### config.mk
export PLATFORM = ihp-sg13g2
export DESIGN_NAME = tdm_demux8
export DESIGN_NICKNAME = d
export VERILOG_FILES = /design/src/rtl/tdm_pkg.sv /design/src/rtl/tdm_demux8_decoder3_8.sv /design/src/rtl/tdm_demux8.sv
export SDC_FILE = /design/constraint.sdc
export NUM_CORES = 1
export LEC_CHECK = 0
export BUFFER_PORTS_ARGS = -buffer_cell sg13g2_buf_1
export CORE_MARGIN = 20
export CORE_UTILIZATION = 39
export CTS_CLUSTER_DIAMETER = 150
export DETAILED_ROUTE_END_ITERATION = 8
export SETUP_SLACK_MARGIN = 0.3
export SKIP_CTS_REPAIR_TIMING = 1
export SYNTH_ARGS = -nofsm -noshare
export SYNTH_HDL_FRONTEND = slang
export SYNTH_SLANG_ARGS = --single-unit
### constraint.sdc
create_clock -name clk -period 1.1 [get_ports clk]
set_input_delay 0.22 -clock clk [delete_from_list [all_inputs] [get_ports clk]]
set_output_delay 0.22 -clock clk [all_outputs]
set_load 0.05 [all_outputs]
### src/rtl/tdm_pkg.sv
// Shared definitions for the 1:8 TDM receive path.
//   NUM_CH  : number of channels in one frame
//   CH_W    : width of a channel index
//   state_t : framing state (HUNT waits for a sync, LOCKED tracks the frame)
package tdm_pkg;
  localparam int NUM_CH = 8;
  localparam int CH_W   = 3;

  typedef enum logic {
    HUNT   = 1'b0,
    LOCKED = 1'b1
  } state_t;
endpackage

### src/rtl/tdm_demux8_decoder3_8.sv
// decoder3_8: combinational 3-to-8 one-hot write-enable decoder.
// This is the structural inverse of the 8:1 mux select: the mux picks one
// input by index, and this block raises one shadow-slot enable by index.
//   sel    : slot index
//   en     : overall write qualifier; no bit is set when low
//   onehot : one-hot write enables, bit k selects slot k
module decoder3_8
  import tdm_pkg::*;
(
  input  logic [CH_W-1:0]   sel,
  input  logic              en,
  output logic [NUM_CH-1:0] onehot
);

  always_comb begin
    onehot = '0;
    if (en) onehot[sel] = 1'b1;
  end

endmodule

### src/rtl/tdm_demux8.sv
// tdm_demux8: sequential 1:8 time-division demultiplexer.
// Samples arriving on x are steered into an eight-slot shadow bank indexed by
// a channel counter. When the channel-7 sample arrives the whole frame is
// published on y0..y7 in the same edge and frame_valid pulses for one cycle.
// A frame must start with sync on channel 0; framing violations pulse
// sync_err and either restart the frame (early sync) or drop lock (missing
// sync).
//   clk         : rising-edge clock
//   rst_n       : synchronous active-low reset
//   x           : serial sample stream
//   x_valid     : x carries a sample this cycle
//   sync        : (with x_valid) marks the sample as channel 0
//   y0..y7      : registered frame outputs
//   frame_valid : one-cycle pulse when y0..y7 take a new frame
//   ch          : channel the next valid sample will be written to
//   locked      : high while in LOCKED
//   sync_err    : one-cycle pulse on a framing error
module tdm_demux8
  import tdm_pkg::*;
#(
  parameter int WIDTH = 1
) (
  input  logic             clk,
  input  logic             rst_n,
  input  logic [WIDTH-1:0] x,
  input  logic             x_valid,
  input  logic             sync,
  output logic [WIDTH-1:0] y0,
  output logic [WIDTH-1:0] y1,
  output logic [WIDTH-1:0] y2,
  output logic [WIDTH-1:0] y3,
  output logic [WIDTH-1:0] y4,
  output logic [WIDTH-1:0] y5,
  output logic [WIDTH-1:0] y6,
  output logic [WIDTH-1:0] y7,
  output logic             frame_valid,
  output logic [CH_W-1:0]  ch,
  output logic             locked,
  output logic             sync_err
);

  localparam logic [CH_W-1:0] LAST_CH = CH_W'(NUM_CH - 1);

  state_t            state, state_nxt;
  logic [CH_W-1:0]   cnt, cnt_nxt;
  logic              shadow_wr;
  logic              frame_done;
  logic              err_nxt;
  logic [CH_W-1:0]   wr_sel;
  logic [NUM_CH-1:0] wr_en;

  logic [WIDTH-1:0]  shadow [NUM_CH];
  logic [WIDTH-1:0]  y_q    [NUM_CH];

  // Next-state, counter and event decode
  always_comb begin
    state_nxt  = state;
    cnt_nxt    = cnt;
    shadow_wr  = 1'b0;
    frame_done = 1'b0;
    err_nxt    = 1'b0;
    if (x_valid) begin
      unique case (state)
        HUNT: begin
          if (sync) begin
            shadow_wr = 1'b1;
            cnt_nxt   = CH_W'(1);
            state_nxt = LOCKED;
          end
        end
        LOCKED: begin
          if (sync) begin
            // Channel 0 in the right place, or an early sync restarting the frame.
            shadow_wr = 1'b1;
            err_nxt   = (cnt != '0);
            cnt_nxt   = CH_W'(1);
          end else if (cnt == '0) begin
            // A frame must open with sync; without it lock is lost.
            err_nxt   = 1'b1;
            state_nxt = HUNT;
          end else begin
            shadow_wr = 1'b1;
            if (cnt == LAST_CH) begin
              frame_done = 1'b1;
              cnt_nxt    = '0;
            end else begin
              cnt_nxt = cnt + CH_W'(1);
            end
          end
        end
        default: state_nxt = HUNT;
      endcase
    end
  end

  // A sync sample always lands in slot 0, whatever the counter says.
  assign wr_sel = sync ? '0 : cnt;

  decoder3_8 u_dec (
    .sel    (wr_sel),
    .en     (shadow_wr),
    .onehot (wr_en)
  );

  always_ff @(posedge clk) begin
    if (!rst_n) begin
      state       <= HUNT;
      cnt         <= '0;
      frame_valid <= 1'b0;
      sync_err    <= 1'b0;
    end else begin
      state       <= state_nxt;
      cnt         <= cnt_nxt;
      frame_valid <= frame_done;
      sync_err    <= err_nxt;
    end
  end

  // Shadow bank and published frame. The channel-7 sample bypasses the
  // shadow so the frame is complete in the same edge that accepts it.
  always_ff @(posedge clk) begin
    if (!rst_n) begin
      for (int i = 0; i < NUM_CH; i++) begin
        shadow[i] <= '0;
        y_q[i]    <= '0;
      end
    end else begin
      for (int i = 0; i < NUM_CH; i++) begin
        if (wr_en[i]) shadow[i] <= x;
      end
      if (frame_done) begin
        for (int i = 0; i < NUM_CH - 1; i++) y_q[i] <= shadow[i];
        y_q[NUM_CH-1] <= x;
      end
    end
  end

  assign y0     = y_q[0];
  assign y1     = y_q[1];
  assign y2     = y_q[2];
  assign y3     = y_q[3];
  assign y4     = y_q[4];
  assign y5     = y_q[5];
  assign y6     = y_q[6];
  assign y7     = y_q[7];
  assign ch     = cnt;
  assign locked = (state == LOCKED);

endmodule

==> results of run 1 <==
## cells in the final DEF, fill, tap and decap left out, drive strengths merged
master  netlist  final
mux2         14     14
nand2         5      5
nand3b        1      1
nand2b        2      2
a21oi         7      7
and2         18     18
inv           3      6
nand3         1      1
nor4          1      1
dfrbpq       21     21
or2           1      1
nor2          1      1
buf           5     44
nand4         1      1
or3           2      2
o21ai         2      2
tiehi         1     21
xnor2         1      1
nor3          7      7
## cells in the mapped netlist (all sizes together)
library cell and number:
nand4 1, nor3 7, nor2 1, nand2b 2, buf 5, inv 3
o21ai 2, tiehi 1, nand3b 1, nand3 1, or3 2, and2 18
xnor2 1, a21oi 7, dfrbpq 21, mux2 14, nand2 5, nor4 1
or2 1
## worst register-to-register path, stage delays in order (launching register included)
cell      delay (ps)
dfrbpq_2         220
nand3b_1         170
nor3_2           180
buf_8            130
mux2_1           150
## power groups by stage
stage          Clock (mW)  Sequential (mW)  Combinational [mW]
3_3_place_gp            0             1.06              0.0582
4_1_cts             0.287             1.04              0.0599
6_report            0.269             1.04              0.0751
3_5_place_dp            0             1.06              0.0597
2_1_floorplan           0             1.07              0.0394
5_1_grt             0.311             1.04              0.0831
## layer usage
| metal | GRT usage | up-vias | part of all wire |
|---|---|---|---|
| Metal5 | 0 | - | 0 |
| Metal4 | 0 | 0 | 0.0072 |
| Metal3 | 0.0591 | 6 | 0.41 |
| Metal1 | - | 432 | - |
| Metal2 | 0.0918 | 333 | 0.59 |
## final timing paths
path / startpoint / end / slack, ps
max reg2reg: locked / y_q[0][1] / 140
min: x / shadow[0] / 200
min reg2reg: shadow[0] / shadow[0] / 310
max: locked / y_q[0][1] / 140
## per-stage QoR
step	hold slack [ps]	std cells	setup WS (ps)	power, mW	util
global placement	294	136	68.4	1.12	0.488
floorplan	274	114	45.3	1.11	-
detailed placement	296	136	37.7	1.12	0.488
CTS	190	144	115	1.38	0.502
finish	201	156	138	1.38	0.578
global route	182	156	95.2	1.43	0.578
## flip-flops by register name, summed over array words and instances, names as in the netlist
| signal | cells |
|---|---|
| frame_valid | 1 |
| sync_err | 1 |
| locked | 1 |
| shadow | 7 |
| y_q | 8 |
| ch | 3 |
## final cells by class
class,instances,area share
Multi-Input combinational cell,64,0.313
Sequential cell,21,0.411
Inverter,3,0.00645
Timing Repair Buffer,39,0.184
Clock inverter,3,0.00645
Tie cell,21,0.0602
Clock buffer,5,0.0179
## cell families after synthesis
| family | Yosys count | synth area share |
|---|---|---|
| flops | 21 | 0.563 |
| buf+inv | 8 | 0.0357 |
| mux | 14 | 0.139 |
| other cells | 1 | 0.00397 |
| compound gates | 9 | 0.0446 |
| xor+xnor | 1 | 0.00794 |
| simple gates | 40 | 0.206 |
==> flow_metrics.tcl, run 1 <==
set metrics [dict create \
    routed_wl_mm 3.18 \
    clock_latency_ps 200 \
    p_comb_frac 0.054 \
    hold_violations 0 \
    placed_cell_area_um2 2140 \
    core_um2 4380 \
    tns_ps 0 \
    htree_num_levels 2 \
    seq_area_um2 1040 \
    rsz0062_at_grt "true" \
    die-width_um 108 \
    grt_antenna_before_repair 0 \
    cts_tree "done" \
    power_leakage_nw 129 \
    crit_required_ps 1180 \
    setup_viol 0 \
    netlist.area_leader.share 0.563 \
    power_switching_mw 0.225 \
    cts.sinks 21 \
    via_per_inst 4.94 \
    rows 17 \
    grt_pass1_wl_mm 4.70 \
    outcome "complete, no violations" \
    synth.area.top_cells "dfrbpq_1, mux2_1, and2_1, a21oi_1, nor3_1" \
    cp.depth 4 \
    drive_gt1_frac 0.269 \
    synth_area_leader_cell "dfrbpq_1" \
    cp_slowest_cell "dfrbpq_2" \
    worstPathCellList "nand3b_1 -> nor3_2 -> buf_8 -> mux2_1" \
    tightest_slew_ps 220 \
    dr_wl_metal4_um 23 \
    num_vias 771 \
    drc 0 \
    p_seq_frac 0.751 \
    r2r_cells 4 \
    crit_family "simple AND/OR/NAND/NOR gates" \
    stdcell_area_um2 2530 \
    grt_usage 0.0367 \
    syn_to_final_growth_pct 38.4 \
    worstSetupPathType "reg -> reg" \
    synthCells 94 \
    final_max_slew_viol_count 0 \
    die_h_um 108 \
    multi_input_area_um2 793 \
    routedWlPerCell_um 20.4 \
    grt_pass1_vias 803 \
    hold_depth 3 \
    root_buffer "buf_2" \
    endpoint_kind "flop" \
    first_pass_iters 4 \
    antenna_cells 0 \
    wl_metal3_mm 1.29 \
    critPathMaxStageDelay_ps 220 \
    crit_buf_inv 1 \
    port_buffers 18 \
    worst_ep_arrival_time_ps 1050 \
    cts.path.max_buffers 2 \
    clk_pin_slew_worst_paths_ps 60 \
    fin_worst_skew_ps 6.36 \
    final.min_clock_period_ps 962 \
    fillers 243 \
    fmax_mhz 1040 \
    yosysWarnings 1 \
    drv_cap 0 \
    yosysUniqueCellTypes 23 \
    synth_area_um2 1830 \
    tapcell.inserted 0 \
    avgSynthCellArea_um2 19.5 \
    grt-ovfl-total 0 \
    p_int_mw 1.16 \
    period_share 0.874 \
    ant_nets 0 \
    start_kind "flop" \
    power.density_nw_per_um2 546 \
    max_slew_margin 0.912 \
    ir_worst_vdd_mv 2.58 \
    die-area_um2 11800 \
    io_pins 19 \
    ys_seq_elements 21 \
    hpwl_mm 2.22 \
    finalNetCount 160 \
    metal2_length_mm 1.86 \
    swShare 0.163 \
    start_util 0.418 \
    drt_iter0_markers 57 \
    pwr-share-clk 0.195 \
    drv_fanout 0 \
    grt_max_degree 9 \
    critPathMaxFanout 7 \
    hp-class "in -> reg" \
    cts_buffers 5 \
    gp_congestion 0.499 \
    ys_seq_area_frac 0.563 \
]
Power figures use the tool's default switching activity.
==> inputs of run 2 (changes only) <==
--- a/config.mk
+++ b/config.mk
@@ -9,9 +9,11 @@
 export CORE_MARGIN = 20
 export CORE_UTILIZATION = 39
 export CTS_CLUSTER_DIAMETER = 150
+export CTS_CLUSTER_SIZE = 4
 export DETAILED_ROUTE_END_ITERATION = 8
 export SETUP_SLACK_MARGIN = 0.3
 export SKIP_CTS_REPAIR_TIMING = 1
 export SYNTH_ARGS = -nofsm -noshare
 export SYNTH_HDL_FRONTEND = slang
+export SYNTH_HIERARCHICAL = 1
 export SYNTH_SLANG_ARGS = --single-unit
==> run 2 against run 1 <==
- routed wire length up 11%
- clock power up 28%
- area after synthesis up 8.1%
- via count up 19%
- die area up 5.1%
- combinational power up 24%
- utilization down 3.7 points
- register-to-register slack about the same
- clock skew down 4.0 ps
- global-route usage up 0.33 points
- critical path type unchanged
- largest cell class unchanged
==> flow_metrics.tcl, run 2 <==
set metrics [dict create \
    core_um2 4830 \
    worstPathCellList "or3_2 -> a21oi_2 -> nor2_2 -> nand2b_2 -> nor2_1 -> nand2b_1 -> a21oi_1" \
    drc 0 \
    grt_antenna_before_repair 0 \
    yosysWarnings 4 \
    grt_max_degree 9 \
    worstSetupPathType "reg -> reg" \
    tapcell.inserted 0 \
    die-area_um2 12400 \
    crit_required_ps 1160 \
    r2r-start "ch[0]" \
    synthCells 115 \
    tns_ps 0 \
    htree_num_levels 2 \
    setup_viol 0 \
    avgSynthCellArea_um2 17.2 \
    syn_to_final_growth_pct 32.3 \
    grt_usage 0.0400 \
    rsz0062_at_grt "true" \
    hold_start "x_valid" \
    most-common-layout-cells "tiehi, buf_1, and2_1, dfrbpq_1, nand2_1" \
    fin_worst_skew_ps 2.38 \
    grt_pass1_vias 922 \
    ant_nets 0 \
    critPathMaxStageDelay_ps 220 \
    final_max_slew_viol_count 0 \
    synth_area_um2 1980 \
    start_kind "flop" \
    first_pass_iters 4 \
    die-width_um 111 \
    drt_iter0_markers 74 \
    final_common_cell "tiehi" \
    cp-startpoint "ch[0]" \
    power.density_nw_per_um2 567 \
    period_share 0.886 \
    via_per_inst 5.20 \
    hold_violations 0 \
    clk_pin_slew_worst_paths_ps 40 \
    worst_ep_arrival_time_ps 1040 \
    critPathMaxFanout 6 \
    cts_buffers 5 \
    die_h_um 111 \
    root_buffer "buf_4" \
    cts_tree "done" \
    final.min_clock_period_ps 974 \
    wl_metal3_mm 1.33 \
    drv_cap 0 \
    crit_buf_inv 0 \
    crit_family "simple AND/OR/NAND/NOR gates" \
    max_slew_margin 0.910 \
    grt_pass1_wl_mm 5.27 \
    drv_fanout 0 \
    cts.sinks 21 \
    rows 18 \
    endpoint_kind "flop" \
    finalNetCount 181 \
    num_vias 920 \
    grt-ovfl-total 0 \
    dr_wl_metal4_um 82 \
    tightest_slew_ps 225 \
    gp_congestion 0.484 \
    fillers 280 \
    largest_reg_flops 8 \
    dp_cells 157 \
    highest_layer "Metal4" \
    hpwl_mm 2.54 \
    fmax_mhz 1030 \
    hp-class "in -> reg" \
    cts.path.max_buffers 2 \
    ir_worst_vdd_mv 2.72 \
    clock_latency_ps 190 \
    power_leakage_nw 151 \
    routedWlPerCell_um 20.0 \
    final_cells 177 \
    start_util 0.409 \
    port_buffers 18 \
    metal2_length_mm 2.13 \
    io_pins 19 \
    cp_slowest_cell "or3_2" \
    outcome "complete, no violations" \
    drive_gt1_frac 0.226 \
    routed_wl_mm 3.54 \
    top_register "y_q" \
    antenna_cells 0 \
]
[run 2: power breakdown]
part	internal (mW)	total [mW]	switching (mW)
logic	0.0324	0.0929	0.0605
registers	1.04	1.05	0.00539
clock network	0.175	0.343	0.168
total	1.25	1.48	0.234
[run 2: final timing paths]
kind          endpoint  slack [ps]  depth (start not counted)
max          shadow[6]         130                          7
min             locked         270                          3
max reg2reg  shadow[6]         130                          7
min reg2reg  shadow[5]         310                          2
[run 2: metal layers]
layer / global-route usage / vias up
Metal2: 0.113 / 403
Metal3: 0.0546 / 15
Metal1: - / 502
Metal5: 0 / -
Metal4: 0 / 0
[run 2: layout make-up]
| cell class | instances | area, um2 | area share |
|---|---|---|---|
| timing repair buffer | 37 | 408 | 0.156 |
| multi-input combinational | 87 | 914 | 0.350 |
| tie | 21 | 152 | 0.0583 |
| inverter | 3 | 16.3 | 0.00624 |
| clock buffer | 5 | 72.6 | 0.0277 |
| sequential | 21 | 1040 | 0.396 |
| clock inverter | 3 | 16.3 | 0.00624 |
[run 2: tightest hold or removal path: cells and delay by family]
| family | cells | cell delay (ps) |
|---|---|---|
| buf+inv | 1 | 90 |
| compound gates | 1 | 60 |
| simple gates | 1 | 50 |
[run 2: stage by stage]
step	worst slack, ps	instance area, um2	hold slack (ps)	util	power [mW]
after floorplan	125	2150	277	-	1.11
after global placement	128	2310	291	0.477	1.13
after detailed placement	111	2310	295	0.477	1.14
after CTS	107	2400	261	0.495	1.48
after global routing	60.8	2620	286	0.541	1.54
final	126	2620	267	0.541	1.48
==> inputs of run 3 (changes only) <==
--- a/config.mk
+++ b/config.mk
@@ -6,11 +6,12 @@
 export NUM_CORES = 1
 export LEC_CHECK = 0
 export BUFFER_PORTS_ARGS = -buffer_cell sg13g2_buf_1
-export CORE_MARGIN = 20
-export CORE_UTILIZATION = 39
+export CORE_AREA = 20 20 83 86
 export CTS_CLUSTER_DIAMETER = 150
 export CTS_CLUSTER_SIZE = 4
 export DETAILED_ROUTE_END_ITERATION = 8
+export DIE_AREA = 0 0 103 106
+export PLACE_DENSITY = 0.74
 export SETUP_SLACK_MARGIN = 0.3
 export SKIP_CTS_REPAIR_TIMING = 1
 export SYNTH_ARGS = -nofsm -noshare
==> run 3 against run 2 <==
- final area fell by 1.2%
- highest routed layer unchanged
- die area fell by 12%
- fmax fell by 1.4%
==> flow_metrics.tcl, run 3 (synthesis gave the netlist of run 2 again) <==
set metrics [dict create \
    final_cells 176 \
    grt-ovfl-total 0 \
    tightest_slew_ps 216 \
    pre_cts_slack_ps 94.7 \
    die_h_um 106 \
    hold_slack_ps 247 \
    endpoint_kind "flop" \
    hpwl_mm 2.52 \
    die-width_um 103 \
    core_um2 3770 \
    fin_worst_skew_ps 9.08 \
    placed_cell_area_um2 2320 \
    clock_latency_ps 200 \
    drive_gt1_frac 0.222 \
    drt_iter0_markers 42 \
    metal2_length_mm 1.90 \
    drv_cap 0 \
    routedWlPerCell_um 19.1 \
    tns_ps 0 \
    htree_num_levels 2 \
    final_core_util 0.685 \
    grt_max_degree 9 \
    start_kind "flop" \
    final_common_cell "tiehi" \
    top_register "y_q" \
    grt_pass1_wl_mm 5.31 \
    io_pins 19 \
    stdcell_area_um2 2580 \
    dp_cells 159 \
    ir_worst_vdd_mv 5.93 \
    rsz0062_at_grt "true" \
    wl_metal3_mm 1.37 \
    outcome "complete, no violations" \
    grt_usage 0.0459 \
    cts.path.max_buffers 2 \
    die-area_um2 10900 \
    fmax_mhz 1010 \
    grt_antenna_before_repair 0 \
    drv_fanout 0 \
    fillers 180 \
    layout_setup_ws_ps 111 \
    crit_required_ps 1180 \
    port_buffers 18 \
    gp_congestion 0.472 \
    hold_violations 0 \
    clk_pin_slew_worst_paths_ps 70 \
    hold_depth 3 \
    max_slew_margin 0.914 \
    final_max_slew_viol_count 0 \
    power.density_nw_per_um2 542 \
    syn_to_final_growth_pct 30.6 \
    dr_wl_metal4_um 89 \
    worstSetupPathType "reg -> reg" \
    hp-class "in -> reg" \
    setup_viol 0 \
    routed_wl_mm 3.36 \
    rows 16 \
    total_power_mw 1.40 \
    largest_reg_flops 8 \
    power_leakage_nw 91.1 \
    via_per_inst 5.11 \
    num_vias 900 \
    period_share 0.899 \
    cts_tree "done" \
    worst_ep_arrival_time_ps 1070 \
    critPathMaxFanout 8 \
    drc 0 \
    tapcell.inserted 0 \
    grt_pass1_vias 889 \
    finalNetCount 180 \
    start_util 0.524 \
    final.min_clock_period_ps 989 \
    ant_nets 0 \
    root_buffer "buf_2" \
    antenna_cells 0 \
    most-common-layout-cells "tiehi, buf_1, and2_1" \
    r2r_cells 5 \
    cts_buffers 5 \
    first_pass_iters 4 \
    cts.sinks 21 \
]
-- run 3: cell count changes in the layout (fill, tap and decap cells not counted), sizes merged --
| cell | change |
|---|---|
| buf | -1 |
-- run 3: worst max-delay path, stage by stage, from the launching register on --
cell and delay, ps:
dfrbpq_2 200, buf_1 110, and4_1 170, and2_2 110
buf_4 120, mux2_1 170
-- run 3: per-layer routing --
layer   global-route usage  vias to the layer above  part of all wire
Metal5                   0                        -                 0
Metal4                   0                        0             0.027
Metal3              0.0704                       17              0.41
Metal2               0.121                      386              0.56
Metal1                   -                      497                 -
-- run 3: layout make-up --
type                    count  area, um2  area share
repair buffers             36        405       0.157
multi-input cells          87        911       0.353
inverters                   3       16.3     0.00632
flip-flops and latches     21       1040       0.402
tie cells                  21        152      0.0590
clock inverters             3       16.3     0.00632
clock buffers               5       45.4      0.0176
-- run 3: final timing paths --
path             start        end  slack, ps
min reg2reg  shadow[6]  shadow[6]        310
min            x_valid     locked        250
max              ch[0]  y_q[0][1]        110
max reg2reg      ch[0]  y_q[0][1]        110
-- run 3: power breakdown --
| part | internal, mW | switching (mW) |
|---|---|---|
| clock | 0.0991 | 0.171 |
| sequential | 1.04 | 0.00468 |
| combinational | 0.0336 | 0.0581 |
| total | 1.17 | 0.234 |
